===== src/rtl/ctrl_pkg.sv =====
// Shared state encoding, ALU operation codes and instruction-field constants
// for the multicycle ARM-subset controller.
package ctrl_pkg;

  typedef enum logic [3:0] {
    FETCH  = 4'd0,
    DECODE = 4'd1,
    MEMADR = 4'd2,
    MEMRD  = 4'd3,
    MEMWB  = 4'd4,
    MEMWR  = 4'd5,
    EXECR  = 4'd6,
    EXECI  = 4'd7,
    ALUWB  = 4'd8,
    BRANCH = 4'd9,
    MULEX  = 4'd10,
    MULWB  = 4'd11,
    MULWBH = 4'd12
  } state_t;

  localparam logic [3:0] ALU_ADD   = 4'b0000;
  localparam logic [3:0] ALU_SUB   = 4'b0001;
  localparam logic [3:0] ALU_AND   = 4'b0010;
  localparam logic [3:0] ALU_ORR   = 4'b0011;
  localparam logic [3:0] ALU_EOR   = 4'b0100;
  localparam logic [3:0] ALU_MOV   = 4'b0101;
  localparam logic [3:0] ALU_MUL   = 4'b1000;
  localparam logic [3:0] ALU_UMULL = 4'b1001;
  localparam logic [3:0] ALU_SMULL = 4'b1010;
  localparam logic [3:0] ALU_BAD   = 4'b1111;

  localparam logic [3:0] CMD_AND = 4'b0000;
  localparam logic [3:0] CMD_EOR = 4'b0001;
  localparam logic [3:0] CMD_SUB = 4'b0010;
  localparam logic [3:0] CMD_ADD = 4'b0100;
  localparam logic [3:0] CMD_CMP = 4'b1010;
  localparam logic [3:0] CMD_ORR = 4'b1100;
  localparam logic [3:0] CMD_MOV = 4'b1101;

  localparam logic [3:0] MCMD_MUL   = 4'b0000;
  localparam logic [3:0] MCMD_UMULL = 4'b0100;
  localparam logic [3:0] MCMD_SMULL = 4'b0110;

  localparam logic [3:0] COND_EQ = 4'b0000;
  localparam logic [3:0] COND_NE = 4'b0001;
  localparam logic [3:0] COND_CS = 4'b0010;
  localparam logic [3:0] COND_CC = 4'b0011;
  localparam logic [3:0] COND_MI = 4'b0100;
  localparam logic [3:0] COND_PL = 4'b0101;
  localparam logic [3:0] COND_VS = 4'b0110;
  localparam logic [3:0] COND_VC = 4'b0111;
  localparam logic [3:0] COND_HI = 4'b1000;
  localparam logic [3:0] COND_LS = 4'b1001;
  localparam logic [3:0] COND_GE = 4'b1010;
  localparam logic [3:0] COND_LT = 4'b1011;
  localparam logic [3:0] COND_GT = 4'b1100;
  localparam logic [3:0] COND_LE = 4'b1101;
  localparam logic [3:0] COND_AL = 4'b1110;

  localparam logic [3:0] MUL_PATTERN = 4'b1001;

  function automatic logic [3:0] dp_alu_ctl(input logic [3:0] cmd);
    case (cmd)
      CMD_ADD: return ALU_ADD;
      CMD_SUB: return ALU_SUB;
      CMD_CMP: return ALU_SUB;
      CMD_AND: return ALU_AND;
      CMD_ORR: return ALU_ORR;
      CMD_EOR: return ALU_EOR;
      CMD_MOV: return ALU_MOV;
      default: return ALU_BAD;
    endcase
  endfunction

  function automatic logic [3:0] mul_alu_ctl(input logic [3:0] cmd);
    case (cmd)
      MCMD_MUL:   return ALU_MUL;
      MCMD_UMULL: return ALU_UMULL;
      MCMD_SMULL: return ALU_SMULL;
      default:    return ALU_BAD;
    endcase
  endfunction

endpackage


===== src/rtl/ctrl_cond_unit.sv =====
// Flags register and condition evaluation: CondEx from the current flags,
// CondExReg captured at the end of DECODE, flag writes gated by CondEx.
module ctrl_cond_unit
  import ctrl_pkg::*;
(
  input  logic       clk,
  input  logic       reset,
  input  logic [3:0] cond,
  input  logic [3:0] alu_flags,
  input  logic [1:0] flag_w,
  input  logic       latch_cond,
  output logic       cond_ex_reg
);

  logic [3:0] flags_q, flags_d;
  logic       cond_ex_q, cond_ex_d;
  logic       cond_ex;
  logic       n, z, c, v;

  assign {n, z, c, v} = flags_q;

  always_comb begin
    cond_ex = 1'b0;
    case (cond)
      COND_EQ: cond_ex = z;
      COND_NE: cond_ex = !z;
      COND_CS: cond_ex = c;
      COND_CC: cond_ex = !c;
      COND_MI: cond_ex = n;
      COND_PL: cond_ex = !n;
      COND_VS: cond_ex = v;
      COND_VC: cond_ex = !v;
      COND_HI: cond_ex = c && !z;
      COND_LS: cond_ex = !c || z;
      COND_GE: cond_ex = (n == v);
      COND_LT: cond_ex = (n != v);
      COND_GT: cond_ex = !z && (n == v);
      COND_LE: cond_ex = z || (n != v);
      COND_AL: cond_ex = 1'b1;
      default: cond_ex = 1'b0;
    endcase
  end

  always_comb begin
    flags_d   = flags_q;
    cond_ex_d = cond_ex_q;
    if (flag_w[1] && cond_ex) flags_d[3:2] = alu_flags[3:2];
    if (flag_w[0] && cond_ex) flags_d[1:0] = alu_flags[1:0];
    if (latch_cond) cond_ex_d = cond_ex;
  end

  always_ff @(posedge clk) begin
    if (!reset) begin
      flags_q   <= '0;
      cond_ex_q <= 1'b0;
    end else begin
      flags_q   <= flags_d;
      cond_ex_q <= cond_ex_d;
    end
  end

  assign cond_ex_reg = cond_ex_q;

endmodule


===== src/rtl/multicycle_ctrl_mul.sv =====
// Multicycle ARM-subset controller: main FSM and decode, with an iterative
// multiply state of MUL_LAT cycles and two-word writeback for long multiplies.
module multicycle_ctrl_mul
  import ctrl_pkg::*;
#(
  parameter int MUL_LAT  = 4,
  parameter int ALUCTL_W = 4,
  parameter int ST_W     = 4
) (
  input  logic                clk,
  input  logic                reset,
  input  logic [31:0]         Instr,
  input  logic [3:0]          ALUFlags,
  output logic                PCWrite,
  output logic                MemWrite,
  output logic                RegWrite,
  output logic                IRWrite,
  output logic                AdrSrc,
  output logic [1:0]          RegSrc,
  output logic [1:0]          ALUSrcA,
  output logic [1:0]          ALUSrcB,
  output logic [1:0]          ResultSrc,
  output logic [1:0]          ImmSrc,
  output logic [ALUCTL_W-1:0] ALUControl,
  output logic                AuxW,
  output logic                Mul,
  output logic                Busy,
  output logic [ST_W-1:0]     State
);

  state_t     state_q, state_d;
  logic [3:0] cnt_q, cnt_d;

  logic [1:0] op;
  logic [5:0] funct;
  logic [3:0] cmd;
  logic       s_bit, is_mul, is_long, mul_last;
  logic [3:0] dp_ctl, mul_ctl;
  logic [1:0] dp_flag_w, flag_w;
  logic       cond_ex_reg;
  logic       pc_write, mem_write, reg_write, ir_write, aux_w;
  logic [3:0] alu_ctl;
  logic       unused_instr;

  assign op       = Instr[27:26];
  assign funct    = Instr[25:20];
  assign cmd      = funct[4:1];
  assign s_bit    = funct[0];
  assign is_mul   = (op == 2'b00) && !funct[5] && (Instr[7:4] == MUL_PATTERN);
  assign is_long  = (cmd == MCMD_UMULL) || (cmd == MCMD_SMULL);
  assign mul_last = (cnt_q == 4'(MUL_LAT - 1));
  assign dp_ctl   = dp_alu_ctl(cmd);
  assign mul_ctl  = mul_alu_ctl(cmd);
  assign unused_instr = ^{Instr[19:8], Instr[3:0]};

  always_comb begin
    dp_flag_w = 2'b00;
    if (s_bit) begin
      case (cmd)
        CMD_ADD, CMD_SUB, CMD_CMP:          dp_flag_w = 2'b11;
        CMD_AND, CMD_ORR, CMD_EOR, CMD_MOV: dp_flag_w = 2'b10;
        default:                            dp_flag_w = 2'b00;
      endcase
    end
  end

  always_comb begin
    state_d   = state_q;
    cnt_d     = cnt_q;
    pc_write  = 1'b0;
    mem_write = 1'b0;
    reg_write = 1'b0;
    ir_write  = 1'b0;
    aux_w     = 1'b0;
    AdrSrc    = 1'b0;
    ALUSrcA   = 2'b00;
    ALUSrcB   = 2'b00;
    ResultSrc = 2'b00;
    alu_ctl   = ALU_ADD;
    Mul       = 1'b0;
    Busy      = 1'b0;
    flag_w    = 2'b00;
    case (state_q)
      FETCH: begin
        ir_write  = 1'b1;
        pc_write  = 1'b1;
        ALUSrcA   = 2'b01;
        ALUSrcB   = 2'b10;
        ResultSrc = 2'b10;
        state_d   = DECODE;
      end
      DECODE: begin
        ALUSrcA   = 2'b01;
        ALUSrcB   = 2'b10;
        ResultSrc = 2'b10;
        case (op)
          2'b01:   state_d = MEMADR;
          2'b10:   state_d = BRANCH;
          2'b00:   state_d = is_mul ? MULEX : (funct[5] ? EXECI : EXECR);
          default: state_d = FETCH;
        endcase
      end
      MEMADR: begin
        ALUSrcB = 2'b01;
        state_d = funct[0] ? MEMRD : MEMWR;
      end
      MEMRD: begin
        AdrSrc  = 1'b1;
        state_d = MEMWB;
      end
      MEMWB: begin
        ResultSrc = 2'b01;
        reg_write = cond_ex_reg;
        state_d   = FETCH;
      end
      MEMWR: begin
        AdrSrc    = 1'b1;
        mem_write = cond_ex_reg;
        state_d   = FETCH;
      end
      EXECR, EXECI: begin
        ALUSrcB = (state_q == EXECI) ? 2'b01 : 2'b00;
        alu_ctl = dp_ctl;
        flag_w  = dp_flag_w;
        state_d = (cmd == CMD_CMP) ? FETCH : ALUWB;
      end
      ALUWB: begin
        reg_write = cond_ex_reg && (dp_ctl != ALU_BAD);
        state_d   = FETCH;
      end
      BRANCH: begin
        ALUSrcB   = 2'b01;
        ResultSrc = 2'b10;
        pc_write  = cond_ex_reg;
        state_d   = FETCH;
      end
      MULEX: begin
        Mul     = 1'b1;
        Busy    = 1'b1;
        alu_ctl = mul_ctl;
        if (mul_last) begin
          flag_w  = (s_bit && mul_ctl != ALU_BAD) ? 2'b10 : 2'b00;
          cnt_d   = '0;
          state_d = MULWB;
        end else begin
          cnt_d = cnt_q + 4'd1;
        end
      end
      MULWB: begin
        Mul       = 1'b1;
        alu_ctl   = mul_ctl;
        reg_write = cond_ex_reg && (mul_ctl != ALU_BAD);
        state_d   = is_long ? MULWBH : FETCH;
      end
      MULWBH: begin
        Mul       = 1'b1;
        aux_w     = 1'b1;
        alu_ctl   = mul_ctl;
        reg_write = cond_ex_reg && (mul_ctl != ALU_BAD);
        state_d   = FETCH;
      end
      default: state_d = FETCH;
    endcase
  end

  always_ff @(posedge clk) begin
    if (!reset) begin
      state_q <= FETCH;
      cnt_q   <= '0;
    end else begin
      state_q <= state_d;
      cnt_q   <= cnt_d;
    end
  end

  ctrl_cond_unit u_cond (
    .clk         (clk),
    .reset       (reset),
    .cond        (Instr[31:28]),
    .alu_flags   (ALUFlags),
    .flag_w      (flag_w),
    .latch_cond  (state_q == DECODE),
    .cond_ex_reg (cond_ex_reg)
  );

  // Write enables are forced low for the whole time reset is asserted.
  assign PCWrite    = pc_write  && reset;
  assign MemWrite   = mem_write && reset;
  assign RegWrite   = reg_write && reset;
  assign IRWrite    = ir_write  && reset;
  assign AuxW       = aux_w     && reset;
  assign RegSrc     = {op == 2'b01, op == 2'b10};
  assign ImmSrc     = op;
  assign ALUControl = ALUCTL_W'(alu_ctl);
  assign State      = ST_W'(state_q);

endmodule


===== config.mk =====
export PLATFORM = ihp-sg13g2
export DESIGN_NAME = multicycle_ctrl_mul
export DESIGN_NICKNAME = d
export VERILOG_FILES = /design/src/rtl/ctrl_pkg.sv /design/src/rtl/ctrl_cond_unit.sv /design/src/rtl/multicycle_ctrl_mul.sv
export SDC_FILE = /design/constraint.sdc
export NUM_CORES = 1
export LEC_CHECK = 0
export BUFFER_PORTS_ARGS = -buffer_cell sg13g2_buf_2
export CELL_PAD_IN_SITES_DETAIL_PLACEMENT = 1
export CELL_PAD_IN_SITES_GLOBAL_PLACEMENT = 1
export CORE_MARGIN = 35
export CORE_UTILIZATION = 38
export DETAILED_ROUTE_END_ITERATION = 10
export GPL_TIMING_DRIVEN = 0
export PLACE_DENSITY_LB_ADDON = 0.2
export SLEW_MARGIN = 20
export SYNTH_ARGS = -nofsm -noshare
export SYNTH_HDL_FRONTEND = slang
export SYNTH_SLANG_ARGS = --single-unit
export TNS_END_PERCENT = 30

===== constraint.sdc =====
create_clock -name clk -period 3.3 [get_ports clk]
set_clock_uncertainty 0.05 [all_clocks]
set_input_delay 0.495 -clock clk [delete_from_list [all_inputs] [get_ports clk]]
set_output_delay 0.495 -clock clk [all_outputs]
set_load 0.02 [all_outputs]

; ---- Word level (Yosys, flattened, before mapping)
; Index checks and enable logic that the tools add are counted.
; Widths: inputs -> output; s select.
[classes]
reduce_logical = 36
n_addsub = 1
mux = 30
eq_ne = 42
[ops]
columns = operator, count
row1 = $eq 4x4->1 const B, 16
row2 = $eq 4x3->1 const B, 10
row3 = $pmux 4 s7, 1
row4 = $eq 4x2->1 const B, 6
row5 = $pmux 4 s6, 1
row6 = $mux 4, 5
row7 = $pmux 1 s15, 1
row8 = $logic_and 1x1->1, 14
row9 = $eq 4x1->1 const B, 3
row10 = $logic_not 4->1, 3
row11 = $pmux 2 s2, 3
row12 = $pmux 4 s3, 1
row13 = $reduce_or 2->1, 6
row14 = $mux 1, 9
row15 = $pmux 3 s3, 1
row16 = $reduce_or 3->1, 3
row17 = $ne 4x4->1 const B, 2
row18 = $pmux 4 s2, 1
row19 = $mux 2, 3
row20 = $pmux 2 s3, 1
row21 = $logic_not 1->1, 5
row22 = $add 4x1->4 const B, 1
row23 = $reduce_or 4->1, 1
row24 = $logic_or 1x1->1, 3
row25 = other kinds (9), 9
[totals]
word_cells = 114
register_bits = 13
inputBits = 38
output_inout_bits = 26

; ---- Depth between registers and ports, before layout
; Gate-level depths: netlist of the first run.
[logic_depth]
ltp_word = 8
mapped_depth = 8
depth_no_buf = 7

; ---- Cells and area by module
; Synthesis of the first run repeated with hierarchy kept, for this count alone.
[unflattened]
hier_cells = 188
hier_area_um2 = 2347.7
[modules_own_cells]
columns = module, cells_per_inst, instances, area_each_um2, seq_area_each_um2
row1 = multicycle_ctrl_mul, 141, 1, 1651.0, 391.9
row2 = ctrl_cond_unit, 47, 1, 696.7, 244.9

; ---- Worst setup path before layout of the first run
; OpenSTA, ideal clock, no wires.
[synth_path]
kind = flip-flop to output port
start = register state_q[1], in the netlist State[1]
end = output port ALUControl[0]
path_buffers = 1
t_required_ps = 2755
path_slack_ps = 1528
arrival_time_ps = 1227
path_stages_with_launch = 9
path_cell_list = dfrbpq_1 > buf_8 > nor2b_2 > a21o_1 > nand2_2 > inv_1 > a21o_1 > o21ai_1 > a221oi_1
[synth_between]
elab_chain_len = 3
elab_cells_between_ends = 8
cone_classes = eq/ne: 5 / mux: 1 / reduce/logical: 2
[synth_rtl]
columns = element, line
row1 = start: declaration, multicycle_ctrl_mul.sv:31  ; state_t state_q, state_d;
row2 = start signal: assignment, multicycle_ctrl_mul.sv:171  ; state_q <= state_d;
row3 = $eq 4x4->1 or $eq 4x3->1 (tied branches), multicycle_ctrl_mul.sv:83  ; case (state_q)
row4 = $reduce_or 3->1 (no line) or $reduce_or 2->1 (tied branches), --
row5 = $pmux 4 s2 (*), multicycle_ctrl_mul.sv:83
row6 = end: declaration, multicycle_ctrl_mul.sv:24  ; output logic [ALUCTL_W-1:0] ALUControl,
; Every way passes the cells marked *; elsewhere a longest branch is shown, timed or not.

; ---- Worst setup path in the final report of the first run
[layout_path]
start = input port Instr[23]
end = output port RegWrite
[layout_between]
elab_chain_len = 7
elab_cells_between_ends = 17
cone_classes = eq/ne: 9 / mux: 3 / reduce/logical: 5
[layout_rtl]
columns = element, line
row1 = start: declaration, multicycle_ctrl_mul.sv:12  ; input logic [31:0] Instr,
row2 = $eq 4x4->1 or $eq 4x2->1 (tied branches), ctrl_pkg.sv:63  ; case (cmd)
row3 = $reduce_or 2->1 (no line), --
row4 = $pmux 4 s6, ctrl_pkg.sv:63
row5 = $ne 4x4->1, multicycle_ctrl_mul.sv:128  ; reg_write = cond_ex_reg && (dp_ctl != ALU_BAD);
row6 = $logic_and 1x1->1, multicycle_ctrl_mul.sv:128
row7 = $pmux 1 s3 (*), multicycle_ctrl_mul.sv:83
row8 = $logic_and 1x1->1 (*), multicycle_ctrl_mul.sv:189  ; assign RegWrite = reg_write && reset;
row9 = end: declaration, multicycle_ctrl_mul.sv:16  ; output logic RegWrite,
; Marked as above.

==> qor.txt, run 1 <==
unrepaired setup endpoints after global routing = false
Synth Instances = 179
Vias = 1329
1st-iter DRT viols = 52
# IOs = 64
Multi-input gate area = 1460 um2
Compound-Gate Fraction of Synth Area = 15.0%
largest net degree at the start of global routing = 9
Cell Rows = 19
diodes inserted = 0
Routability Congestion = 0.542
post-layout minimum cycle time = 2.16 ns
# resized after CTS = 0
Power Density = 135 nW/um2
simple-gate share of the synthesized area = 37.7%
final net count = 286
Clock Path Buffers = 2
endpoints failing hold = 0
startpoint types = input pin
Post-Syn Area = 2270 um2
Syn Area/Cell = 12.7 um2
Worst Tran Pin Value = 0.349 ns
total iterations of the first detailed-routing run = 4
CTS sink count = 13
post-synthesis mux area share = 5.59%
H-tree depth = 1
outcome = finished, final reports clean
Port Buf Inserts = 45
# hold bufs at CTS = 0
Antenna Nets Post-Route = 0
Worst EP arrival = 1.62 ns
Detailed Place HPWL = 5390 um
number of antenna violations at the first check in global routing = 0
Reg clk slew, reported paths = 0.05 ns
relative slew slack = 86.1%
Cell Area, Placed = 2820 um2
sequential area share after synthesis = 28.0%
DRC violations left = 0
Routed Wire Length = 6190 um
Setup Fix Bufs, Post-CTS = 0
Leak Pwr = 153 nW
hold_ws = 0.312 ns
Critical Path Start = Instr[23]
combinational family with the most area after synthesis = simple AND/OR/NAND/NOR gates
Final Max Slew Viols = 0
Place WS = 1.14 ns
chip width = 147 um
die area = 21700 um2
TNS Setup = 0 ns
max-fanout violation count = 0
area delta synth->final = 26.2%
total congestion overflow = 0
Tap Cells = 0
synth warn = 1
reg2reg start = State[1]
Yosys reg bits = 13
peak supply drop = 0.00180 V
Final WS setup = 1.14 ns
Die Span Y = 147 um
Hold Crit Start = cnt_q[3]
total CTS buffers = 3
period utilization = 65.5%
critical-path maximum fanout = 8
Max-Cap Viols = 0
CP endpoint kind = primary output
global-route wire length before repair = 9240 um
XOR/XNOR share of the synthesized area = 5.75%
Starting Density = 41.0%
CTS tree = done
Max Freq = 463 MHz
fraction of layout cells with a size suffix above 1 = 22.3%
CP Data Required Time = 2.75 ns
GRT Total Usage = 3.74%
Final Setup Violations = 0
fillers = 446
Via density = 5.38
worst hold path class = reg -> reg
Final Cell Area = 2870 um2
sequential standard cell area = 637 um2
WL/cell = 25.1 um
critical path start-end classification = in -> out
vias in the first global route = 1407
Core Area = 5550 um2
Netlist cell types = 32
Clock Latency Late Sink = 0.18 ns
Root Buffer Master = buf_4
cells in the final DEF (no fill, tap or decap):
master / n
inv_1: 8
nand4_1: 4
buf_8: 2
tiehi: 13
nor4_1: 2
buf_2: 46
a221oi_1: 2
nand2_1: 13
nand3_1: 5
or4_1: 2
and3_1: 2
o21ai_1: 14
buf_1: 15
or2_1: 2
a22oi_1: 4
nand3b_1: 3
nor3_1: 8
nand2_2: 2
a21oi_1: 10
buf_4: 4
nor2b_2: 1
nor2b_1: 8
nand2b_1: 11
a21o_1: 4
and4_1: 1
nor2_1: 19
dfrbpq_1: 13
mux2_1: 7
xnor2_1: 6
tielo: 1
and2_1: 12
xor2_1: 3
stage by stage:
step | cells | total power, W | util (%)
after floorplan | 191 | 0.000283 | -
after global placement | 236 | 0.000320 | 49.9
after detailed placement | 243 | 0.000323 | 50.8
after CTS | 247 | 0.000392 | 51.7
after global routing | 247 | 0.000405 | 51.7
final | 247 | 0.000388 | 51.7
cells by family (layout without fill, tap and decap cells):
group / count (synthesis) / in the layout
simple gates: 95 / 95
compound gates: 34 / 34
buf+inv: 19 / 75
flops: 13 / 13
xor+xnor: 9 / 9
mux: 7 / 7
other cells: 2 / 14
cell type report:
cell class                      count  share of cell area (%)
Sequential cell                    13                    22.2
Tie cell                           14                    3.54
Clock buffer                        3                    1.52
Timing Repair Buffer               52                    16.0
Multi-Input combinational cell    145                    50.7
Inverter                            7                    1.33
Clock inverter                      1                   0.190
Buffer                             12                    4.49
synthesized netlist by cell type:
cell | instances | share of area [%]
o21ai_1 | 14 | 5.6
buf_8 | 2 | 2.1
nand2b_1 | 11 | 4.4
nor3_1 | 8 | 3.2
nor2b_2 | 1 | 0.56
nand2_1 | 13 | 4.2
and2_1 | 12 | 4.8
nand3_1 | 5 | 2.0
or4_1 | 2 | 1.3
buf_4 | 1 | 0.64
xnor2_1 | 6 | 3.8
tiehi | 1 | 0.32
nor4_1 | 2 | 0.96
and4_1 | 1 | 0.64
nor2_1 | 19 | 6.1
inv_1 | 7 | 1.7
nand3b_1 | 3 | 1.7
tielo | 1 | 0.32
mux2_1 | 7 | 5.6
a22oi_1 | 4 | 1.9
nand2_2 | 2 | 0.96
a21o_1 | 4 | 2.2
nand4_1 | 4 | 1.9
xor2_1 | 3 | 1.9
a221oi_1 | 2 | 1.3
or2_1 | 2 | 0.80
and3_1 | 2 | 1.1
buf_2 | 1 | 0.40
buf_1 | 8 | 2.6
a21oi_1 | 10 | 4.0
nor2b_1 | 8 | 3.2
dfrbpq_1 | 13 | 28
critical path, cell delays in order:
cell and delay (ns):
buf_2 0.07, buf_8 0.07, buf_1 0.15, nand2b_1 0.12, nor2_1 0.04, a221oi_1 0.20
a21o_1 0.18, nand3_1 0.08, a21oi_1 0.09, buf_2 0.12
worst paths after layout:
kind,endpoint,slack (ns),cells after the start
hold / removal,cnt_q[3],0.31,2
setup / recovery,RegWrite,1.14,10
setup reg to reg,u_cond.flags_q[0],1.85,7
hold reg to reg,cnt_q[3],0.31,2
report_power, final:
part	switching, W	internal (W)
Clock	0.0000346	0.0000345
Combinational	0.0000560	0.0000412
Sequential	0.00000307	0.000218
Total	0.0000937	0.000294
per-layer routing:
layer   GRT usage [%]  wire (um)  vias up
Metal1              -          -      737
Metal2           8.52       3240      582
Metal3           6.62       2900       10
Metal4              0         46        0
Metal5              0          0        -
Note: power is estimated with default switching activity, not from simulation.
==> inputs of run 2 (changes only) <==
--- a/config.mk
+++ b/config.mk
@@ -5,11 +5,12 @@
 export SDC_FILE = /design/constraint.sdc
 export NUM_CORES = 1
 export LEC_CHECK = 0
+export ABC_AREA = 1
 export BUFFER_PORTS_ARGS = -buffer_cell sg13g2_buf_2
 export CELL_PAD_IN_SITES_DETAIL_PLACEMENT = 1
 export CELL_PAD_IN_SITES_GLOBAL_PLACEMENT = 1
 export CORE_MARGIN = 35
-export CORE_UTILIZATION = 38
+export CORE_UTILIZATION = 31
 export DETAILED_ROUTE_END_ITERATION = 10
 export GPL_TIMING_DRIVEN = 0
 export PLACE_DENSITY_LB_ADDON = 0.2
==> constraint.sdc (replaced) <==
create_clock -name clk -period 1.8 [get_ports clk]
set_clock_uncertainty 0.05 [all_clocks]
set_input_delay 0.27 -clock clk [delete_from_list [all_inputs] [get_ports clk]]
set_output_delay 0.27 -clock clk [all_outputs]
set_load 0.02 [all_outputs]
==> run 2 against run 1 <==
  * Clock power grew 78%
  * Cell count up 6.9%
  * Critical path type is now reg -> out
  * Register-to-register slack got worse by 1.3 ns
  * Non-clock buffer count fell by 13
  * Combinational power increased by 73%
  * Sequential power is 89% higher
  * Critical path depth unchanged
==> qor.txt, run 2 <==
outcome = finished, final reports clean (unchanged)
hold_ws = 0.248 ns (was 0.312 ns)
R2R setup slack = 0.56 ns (was 1.85 ns)
Syn Area/Cell = 10.8 um2 (was 12.7 um2)
Flop pwr share = 58.9% (was 57.0%)
peak supply drop = 0.00411 V (was 0.00180 V)
Clock Latency Late Sink = 0.17 ns (was 0.18 ns)
Reg clk slew, reported paths = 0.05 ns (about the same)
endpoints failing hold = 0 (unchanged)
Max-Cap Viols = 0 (unchanged)
sequential area share after synthesis = 29.2% (was 28.0%)
WL/cell = 23.0 um (was 25.1 um)
DRC violations left = 0 (unchanged)
Final Setup Violations = 0 (unchanged)
Clock Path Buffers = 2 (unchanged)
Power Density = 259 nW/um2 (was 135 nW/um2)
Pint = 0.000529 W (was 0.000294 W)
Routed Wire Length = 6070 um (was 6190 um)
total CTS buffers = 3 (unchanged)
Worst EP arrival = 1.32 ns (was 1.62 ns)
Core Area = 6630 um2 (was 5550 um2)
# resized after CTS = 0 (unchanged)
Tap Cells = 0 (unchanged)
Cell Rows = 21 (was 19)
fillers = 542 (was 446)
Die Span Y = 154 um (was 147 um)
die area = 23700 um2 (was 21700 um2)
diodes inserted = 0 (unchanged)
top cells by count, synth = 38 x nand2_1, 33 x inv_1, 23 x nand3_1 (was 19 x nor2_1, 14 x o21ai_1, 13 x dfrbpq_1, 13 x nand2_1, 12 x and2_1)
Post-Syn Area = 2180 um2 (was 2270 um2)
CP endpoint kind = primary output (unchanged)
CTS sink count = 13 (unchanged)
total iterations of the first detailed-routing run = 4 (unchanged)
vias in the first global route = 1483 (was 1407)
period utilization = 91.0%
Via density = 4.94 (was 5.38)
critical-path maximum fanout = 8 (unchanged)
Yosys reg bits = 13 (unchanged)
CP Data Required Time = 1.48 ns (was 2.75 ns)
1st-iter DRT viols = 81 (was 52)
largest net degree at the start of global routing = 9 (unchanged)
commonest non-fill, non-tap cell in the layout = buf_2 (unchanged)
Port Buf Inserts = 45 (unchanged)
area delta synth->final = 25.2% (was 26.2%)
count leader, synth = nand2_1 (was nor2_1)
Synth area leaders = dfrbpq_1 29%, nand2_1 13%, nand3_1 9.6% (was dfrbpq_1 28%, nor2_1 6.1%, mux2_1 5.6%)
Synth Instances = 202 (was 179)
CTS tree = done (unchanged)
chip width = 154 um (was 147 um)
Worst Tran Pin Value = 0.214 ns (was 0.349 ns)
startpoint types = flop (was input pin)
# hold bufs at CTS = 0 (unchanged)
H-tree depth = 1 (unchanged)
number of antenna violations at the first check in global routing = 0 (unchanged)
Antenna Nets Post-Route = 0 (unchanged)
area leader, netlist = dfrbpq_1 (unchanged)
# IOs = 64 (unchanged)
Net Sw Power = 0.000180 W (was 0.0000937 W)
global-route wire length before repair = 9170 um (was 9240 um)
Vias = 1303 (was 1329)
Starting Density = 33.0% (was 41.0%)
total congestion overflow = 0 (unchanged)
TNS Setup = 0 ns (unchanged)
post-synth top area share = 29.2% (was 28.0%)
max-fanout violation count = 0 (unchanged)
Leak Pwr = 224 nW (was 153 nW)
critical path start-end classification = reg -> out (was in -> out)
Detailed Place HPWL = 5470 um (was 5390 um)
leading cell types in the layout, fill and taps excluded = 45 x buf_2, 38 x nand2_1, 34 x inv_1 (was 46 x buf_2, 19 x nor2_1, 15 x buf_1)
unrepaired setup endpoints after global routing = false (unchanged)
Netlist cell types = 25 (was 32)
switching power share of the total = 25.3% (was 24.2%)
synth warn = 1 (unchanged)
relative slew slack = 91.5% (was 86.1%)
ys flop type = dfrbpq_1 (unchanged)
post-layout minimum cycle time = 1.64 ns
Setup Fix Bufs, Post-CTS = 0 (unchanged)
Comb pwr share = 23.7% (was 25.1%)
worst hold path class = in -> reg (was reg -> reg)
Routability Congestion = 0.513 (was 0.542)
Root Buffer Master = buf_4 (unchanged)
Max Freq = 611 MHz
final net count = 303 (was 286)
fraction of layout cells with a size suffix above 1 = 27.3% (was 22.3%)
Clock power frac = 17.3% (was 17.9%)
GRT Total Usage = 3.37% (was 3.74%)
Final Max Slew Viols = 0 (unchanged)
-- run 2: layout make-up --
| type | instances | area, um2 | share of cell area [%] |
|---|---|---|---|
| clock inverters | 1 | 5.44 | 0.199 |
| tie cells | 14 | 102 | 3.71 |
| flip-flops and latches | 13 | 637 | 23.3 |
| clock buffers | 3 | 43.5 | 1.59 |
| inverters | 39 | 230 | 8.42 |
| multi-input cells | 143 | 1270 | 46.3 |
| repair buffers | 46 | 415 | 15.2 |
| plain buffers | 5 | 36.3 | 1.33 |
-- run 2: worst paths after layout --
kind                                           to  depth (start not counted)      from
worst max-delay path                ALUControl[0]                         10  State[0]
worst min-delay path            u_cond.flags_q[0]                          3     reset
worst min register to register           cnt_q[2]                          2  cnt_q[2]
worst max register to register           cnt_q[3]                          8  State[1]
-- run 2: critical path: stages, from the launching register on --
cell and delay (ns):
dfrbpq_1 0.26, nor2_1 0.12, inv_1 0.09, nor3_1 0.15, nor2_1 0.07, inv_1 0.05, nor2_1 0.07, inv_1 0.07
a21oi_1 0.07, o21ai_1 0.05, buf_2 0.13
-- run 2: power by group through the flow --
stage	Combinational [W]	Clock [W]	Sequential, W
2_1_floorplan	0.0000946	0	0.000425
3_3_place_gp	0.000173	0	0.000423
5_1_grt	0.000191	0.000141	0.000418
3_5_place_dp	0.000174	0	0.000423
6_report	0.000168	0.000123	0.000418
4_1_cts	0.000174	0.000128	0.000417
-- run 2: stage by stage --
stage	area, um2	setup slack [ns]	instances	total power (W)	utilization [%]
after floorplan	2270	0.431	214	0.000519	-
after global placement	2680	0.400	259	0.000596	40.4
after detailed placement	2690	0.361	260	0.000597	40.5
after CTS	2740	0.157	264	0.000720	41.3
after global routing	2740	0.0140	264	0.000750	41.3
final	2740	0.162	264	0.000709	41.3
-- run 2: layer usage --
layer,track usage [%],up-vias,wire (um),share of wire (%)
Metal5,0,-,0,0
Metal4,0,0,3,0.049
Metal3,5.65,2,2770,46
Metal2,8.06,548,3290,54
Metal1,-,753,-,-
-- run 2: cell families after synthesis --
logic type             after synthesis  share of synthesized area [%]
flip-flops                          13                           29.2
other                                2                          0.664
AO/OA/AOI/OAI                       20                           8.31
buffers and inverters               44                           12.2
XOR/XNOR                             1                          0.664
AND/OR/NAND/NOR                    122                           49.0
==> inputs of run 3 (changes only) <==
--- a/config.mk
+++ b/config.mk
@@ -17,5 +17,6 @@
 export SLEW_MARGIN = 20
 export SYNTH_ARGS = -nofsm -noshare
 export SYNTH_HDL_FRONTEND = slang
+export SYNTH_HIERARCHICAL = 1
 export SYNTH_SLANG_ARGS = --single-unit
 export TNS_END_PERCENT = 30
==> run 3 against run 2 <==
  * Worst setup slack gained 0.059 ns
  * Flip-flop and latch count is the same
  * Die area grew 3.4%
  * Critical path type unchanged
  * Via count grew 4.8%
  * Register-to-register slack lost 0.14 ns
  * Wire length grew 4.7%
  * Clock-buffer cell count is the same
==> qor.txt, run 3 <==
outcome = finished, final reports clean (unchanged)
Clock Path Buffers = 2 (unchanged)
unrepaired setup endpoints after global routing = false (unchanged)
CTS tree = done (unchanged)
DRC violations left = 0 (unchanged)
Slowest-stage cell, CP = dfrbpq_1 (unchanged)
CP cell instances = nand2_2 -> nor3_2 -> inv_4 -> nand2_2 -> inv_2 -> o21ai_1 -> buf_2 (was nor2_1 -> inv_1 -> nor3_1 -> nor2_1 -> inv_1 -> nor2_1 -> inv_1 -> a21oi_1 -> o21ai_1 -> buf_2)
post-layout minimum cycle time = 1.58 ns (was 1.64 ns)
TNS Setup = 0 ns (unchanged)
cell mode on critical path = nand2_2
Final Setup Violations = 0 (unchanged)
Clock Latency Late Sink = 0.18 ns (was 0.17 ns)
Netlist cell types = 25 (unchanged)
total CTS buffers = 3 (unchanged)
Place WS = 0.412 ns (was 0.361 ns)
Vias = 1366 (was 1303)
Worst EP arrival = 1.26 ns (was 1.32 ns)
total congestion overflow = 0 (unchanged)
area leader, netlist = dfrbpq_1 (unchanged)
1st-iter DRT viols = 44 (was 81)
# hold bufs at CTS = 0 (unchanged)
Post-Layout Cell Count = 280 (was 264)
Yosys reg bits = 13 (unchanged)
Pwr Total = 0.000699 W (was 0.000709 W)
GR Layer Usage Metal2 = 9.12% (was 8.06%)
vias in the first global route = 1528 (was 1483)
final net count = 319 (was 303)
fillers = 600 (was 542)
count leader, synth = nand2_1 (unchanged)
startpoint types = flop (unchanged)
Cell Rows = 22 (was 21)
Placed Cells = 276 (was 260)
largest net degree at the start of global routing = 9 (unchanged)
critical path start-end classification = reg -> out (unchanged)
# resized after CTS = 0 (unchanged)
Synth area leaders = dfrbpq_1 27%, nand2_1 17%, nor2_1 11% (was dfrbpq_1 29%, nand2_1 13%, nand3_1 9.6%)
Reg clk slew, reported paths = 0.05 ns (about the same)
WL/cell = 22.7 um (was 23.0 um)
relative slew slack = 86.9% (was 91.5%)
die area = 24500 um2 (was 23700 um2)
H-tree depth = 1 (unchanged)
Leak Pwr = 246 nW (was 224 nW)
total iterations of the first detailed-routing run = 4 (unchanged)
Post-Syn Area = 2320 um2 (was 2180 um2)
synth warn = 4 (was 1)
GRT Total Usage = 3.52% (was 3.37%)
chip width = 157 um (was 154 um)
sequential area share after synthesis = 27.4% (was 29.2%)
GRT Metal4 Usage = 0% (unchanged)
Antenna Nets Post-Route = 0 (unchanged)
ys flop type = dfrbpq_1 (unchanged)
Setup Fix Bufs, Post-CTS = 0 (unchanged)
top cells by count, synth = 53 x nand2_1, 35 x nor2_1, 25 x inv_1 (was 38 x nand2_1, 33 x inv_1, 23 x nand3_1)
Worst Tran Pin Value = 0.329 ns (was 0.214 ns)
peak supply drop = 0.00209 V (was 0.00411 V)
Final Max Slew Viols = 0 (unchanged)
CP endpoint kind = primary output (unchanged)
Root Buffer Master = buf_4 (unchanged)
critical-path maximum fanout = 7 (was 8)
Max stage delay on crit path = 0.28 ns (was 0.26 ns)
# IOs = 64 (unchanged)
CP Data Required Time = 1.48 ns (about the same)
Routed Wire Length = 6350 um (was 6070 um)
Tap Cells = 0 (unchanged)
hold_ws = 0.217 ns (was 0.248 ns)
global-route wire length before repair = 9670 um (was 9170 um)
worst hold path class = in -> reg (unchanged)
area delta synth->final = 23.8% (was 25.2%)
Via density = 4.88 (was 4.94)
Die Span Y = 157 um (was 154 um)
Detailed Place HPWL = 5640 um (was 5470 um)
Max-Cap Viols = 0 (unchanged)
Port Buf Inserts = 46 (was 45)
Core Area = 7190 um2 (was 6630 um2)
Max Freq = 633 MHz (was 611 MHz)
Final WS setup = 0.221 ns (was 0.162 ns)
Synth Instances = 218 (was 202)
Routability Congestion = 0.505 (was 0.513)
number of antenna violations at the first check in global routing = 0 (unchanged)
leading cell types in the layout, fill and taps excluded = 53 x nand2_1, 46 x buf_2, 35 x nor2_1 (was 45 x buf_2, 38 x nand2_1, 34 x inv_1)
Power Density = 243 nW/um2 (was 259 nW/um2)
commonest non-fill, non-tap cell in the layout = nand2_1 (was buf_2)
Starting Density = 32.3% (was 33.0%)
diodes inserted = 0 (unchanged)
max-fanout violation count = 0 (unchanged)
fraction of layout cells with a size suffix above 1 = 28.2% (was 27.3%)
Syn Area/Cell = 10.6 um2 (was 10.8 um2)
grt peak-use layer = Metal2 (unchanged)
post-synth top area share = 27.4% (was 29.2%)
period utilization = 87.7% (was 91.0%)
Metal3 Use GR = 5.35% (was 5.65%)
CTS sink count = 13 (unchanged)
endpoints failing hold = 0 (unchanged)
==> run 3: cell count changes in the layout (fill, tap and decap cells not counted), moves of 4 or more <==
cell	previous run	this run
inv_1	34	26
nor2_1	19	35
nand2_1	38	53
nor2b_1	4	8
a21oi_1	11	6
nor2_2	8	2
nand2_2	5	13
nor3_1	10	3
==> run 3: metrics by stage <==
stage | cell area [um2] | util [%]
2_1_floorplan | 2400 | -
3_3_place_gp | 2820 | 39.2
3_5_place_dp | 2830 | 39.3
4_1_cts | 2870 | 40.0
5_1_grt | 2870 | 40.0
6_report | 2870 | 40.0
==> run 3: final timing paths <==
kind	from	endpoint	slack [ns]	cells past startpoint
setup / recovery	State[3]	ALUControl[2]	0.22	7
hold / removal	reset	u_cond/flags_q[2]	0.22	3
setup reg to reg	State[3]	u_cond/flags_q[2]	0.42	7
hold reg to reg	cnt_q[0]	cnt_q[0]	0.28	2
==> run 3: worst max-delay path: cells and delay by family (launching register included) <==
family,cells,cell delay [ns]
and+or+nand+nor,3,0.46
DFF,1,0.28
AOI/OAI and AO/OA,1,0.09
buffers and inverters,3,0.26
==> run 3: final cells by class <==
cell class                 count  area [um2]  share of cell area (%)
multi-input combinational    164        1410                    49.2
sequential                    13         637                    22.2
timing repair buffer          47         425                    14.8
inverter                      33         205                    7.13
tie                           14         102                    3.54
clock buffer                   3        43.5                    1.52
buffer                         5        43.5                    1.52
clock inverter                 1        5.44                   0.189
==> run 3: power breakdown <==
group | internal [W] | switching [W]
Sequential | 0.000402 | 0.00000617
Clock | 0.0000632 | 0.0000625
Combinational | 0.0000602 | 0.000104
Total | 0.000526 | 0.000173
==> run 3: logic make-up (layout without fill, tap and decap cells) <==
logic type             Yosys count  after routing  share of synthesized area, %
AND/OR/NAND/NOR                145            145                          52.8
buffers and inverters           38             89                          10.7
AO/OA/AOI/OAI                   16             16                          6.25
flip-flops                      13             13                          27.4
other                            3             14                         0.938
XOR/XNOR                         3              3                          1.88
==> run 3: layer usage <==
metal / wire length, um / vias up
Metal5: 0 / -
Metal4: 0 / 0
Metal3: 2630 / 0
Metal2: 3720 / 581
Metal1: - / 785
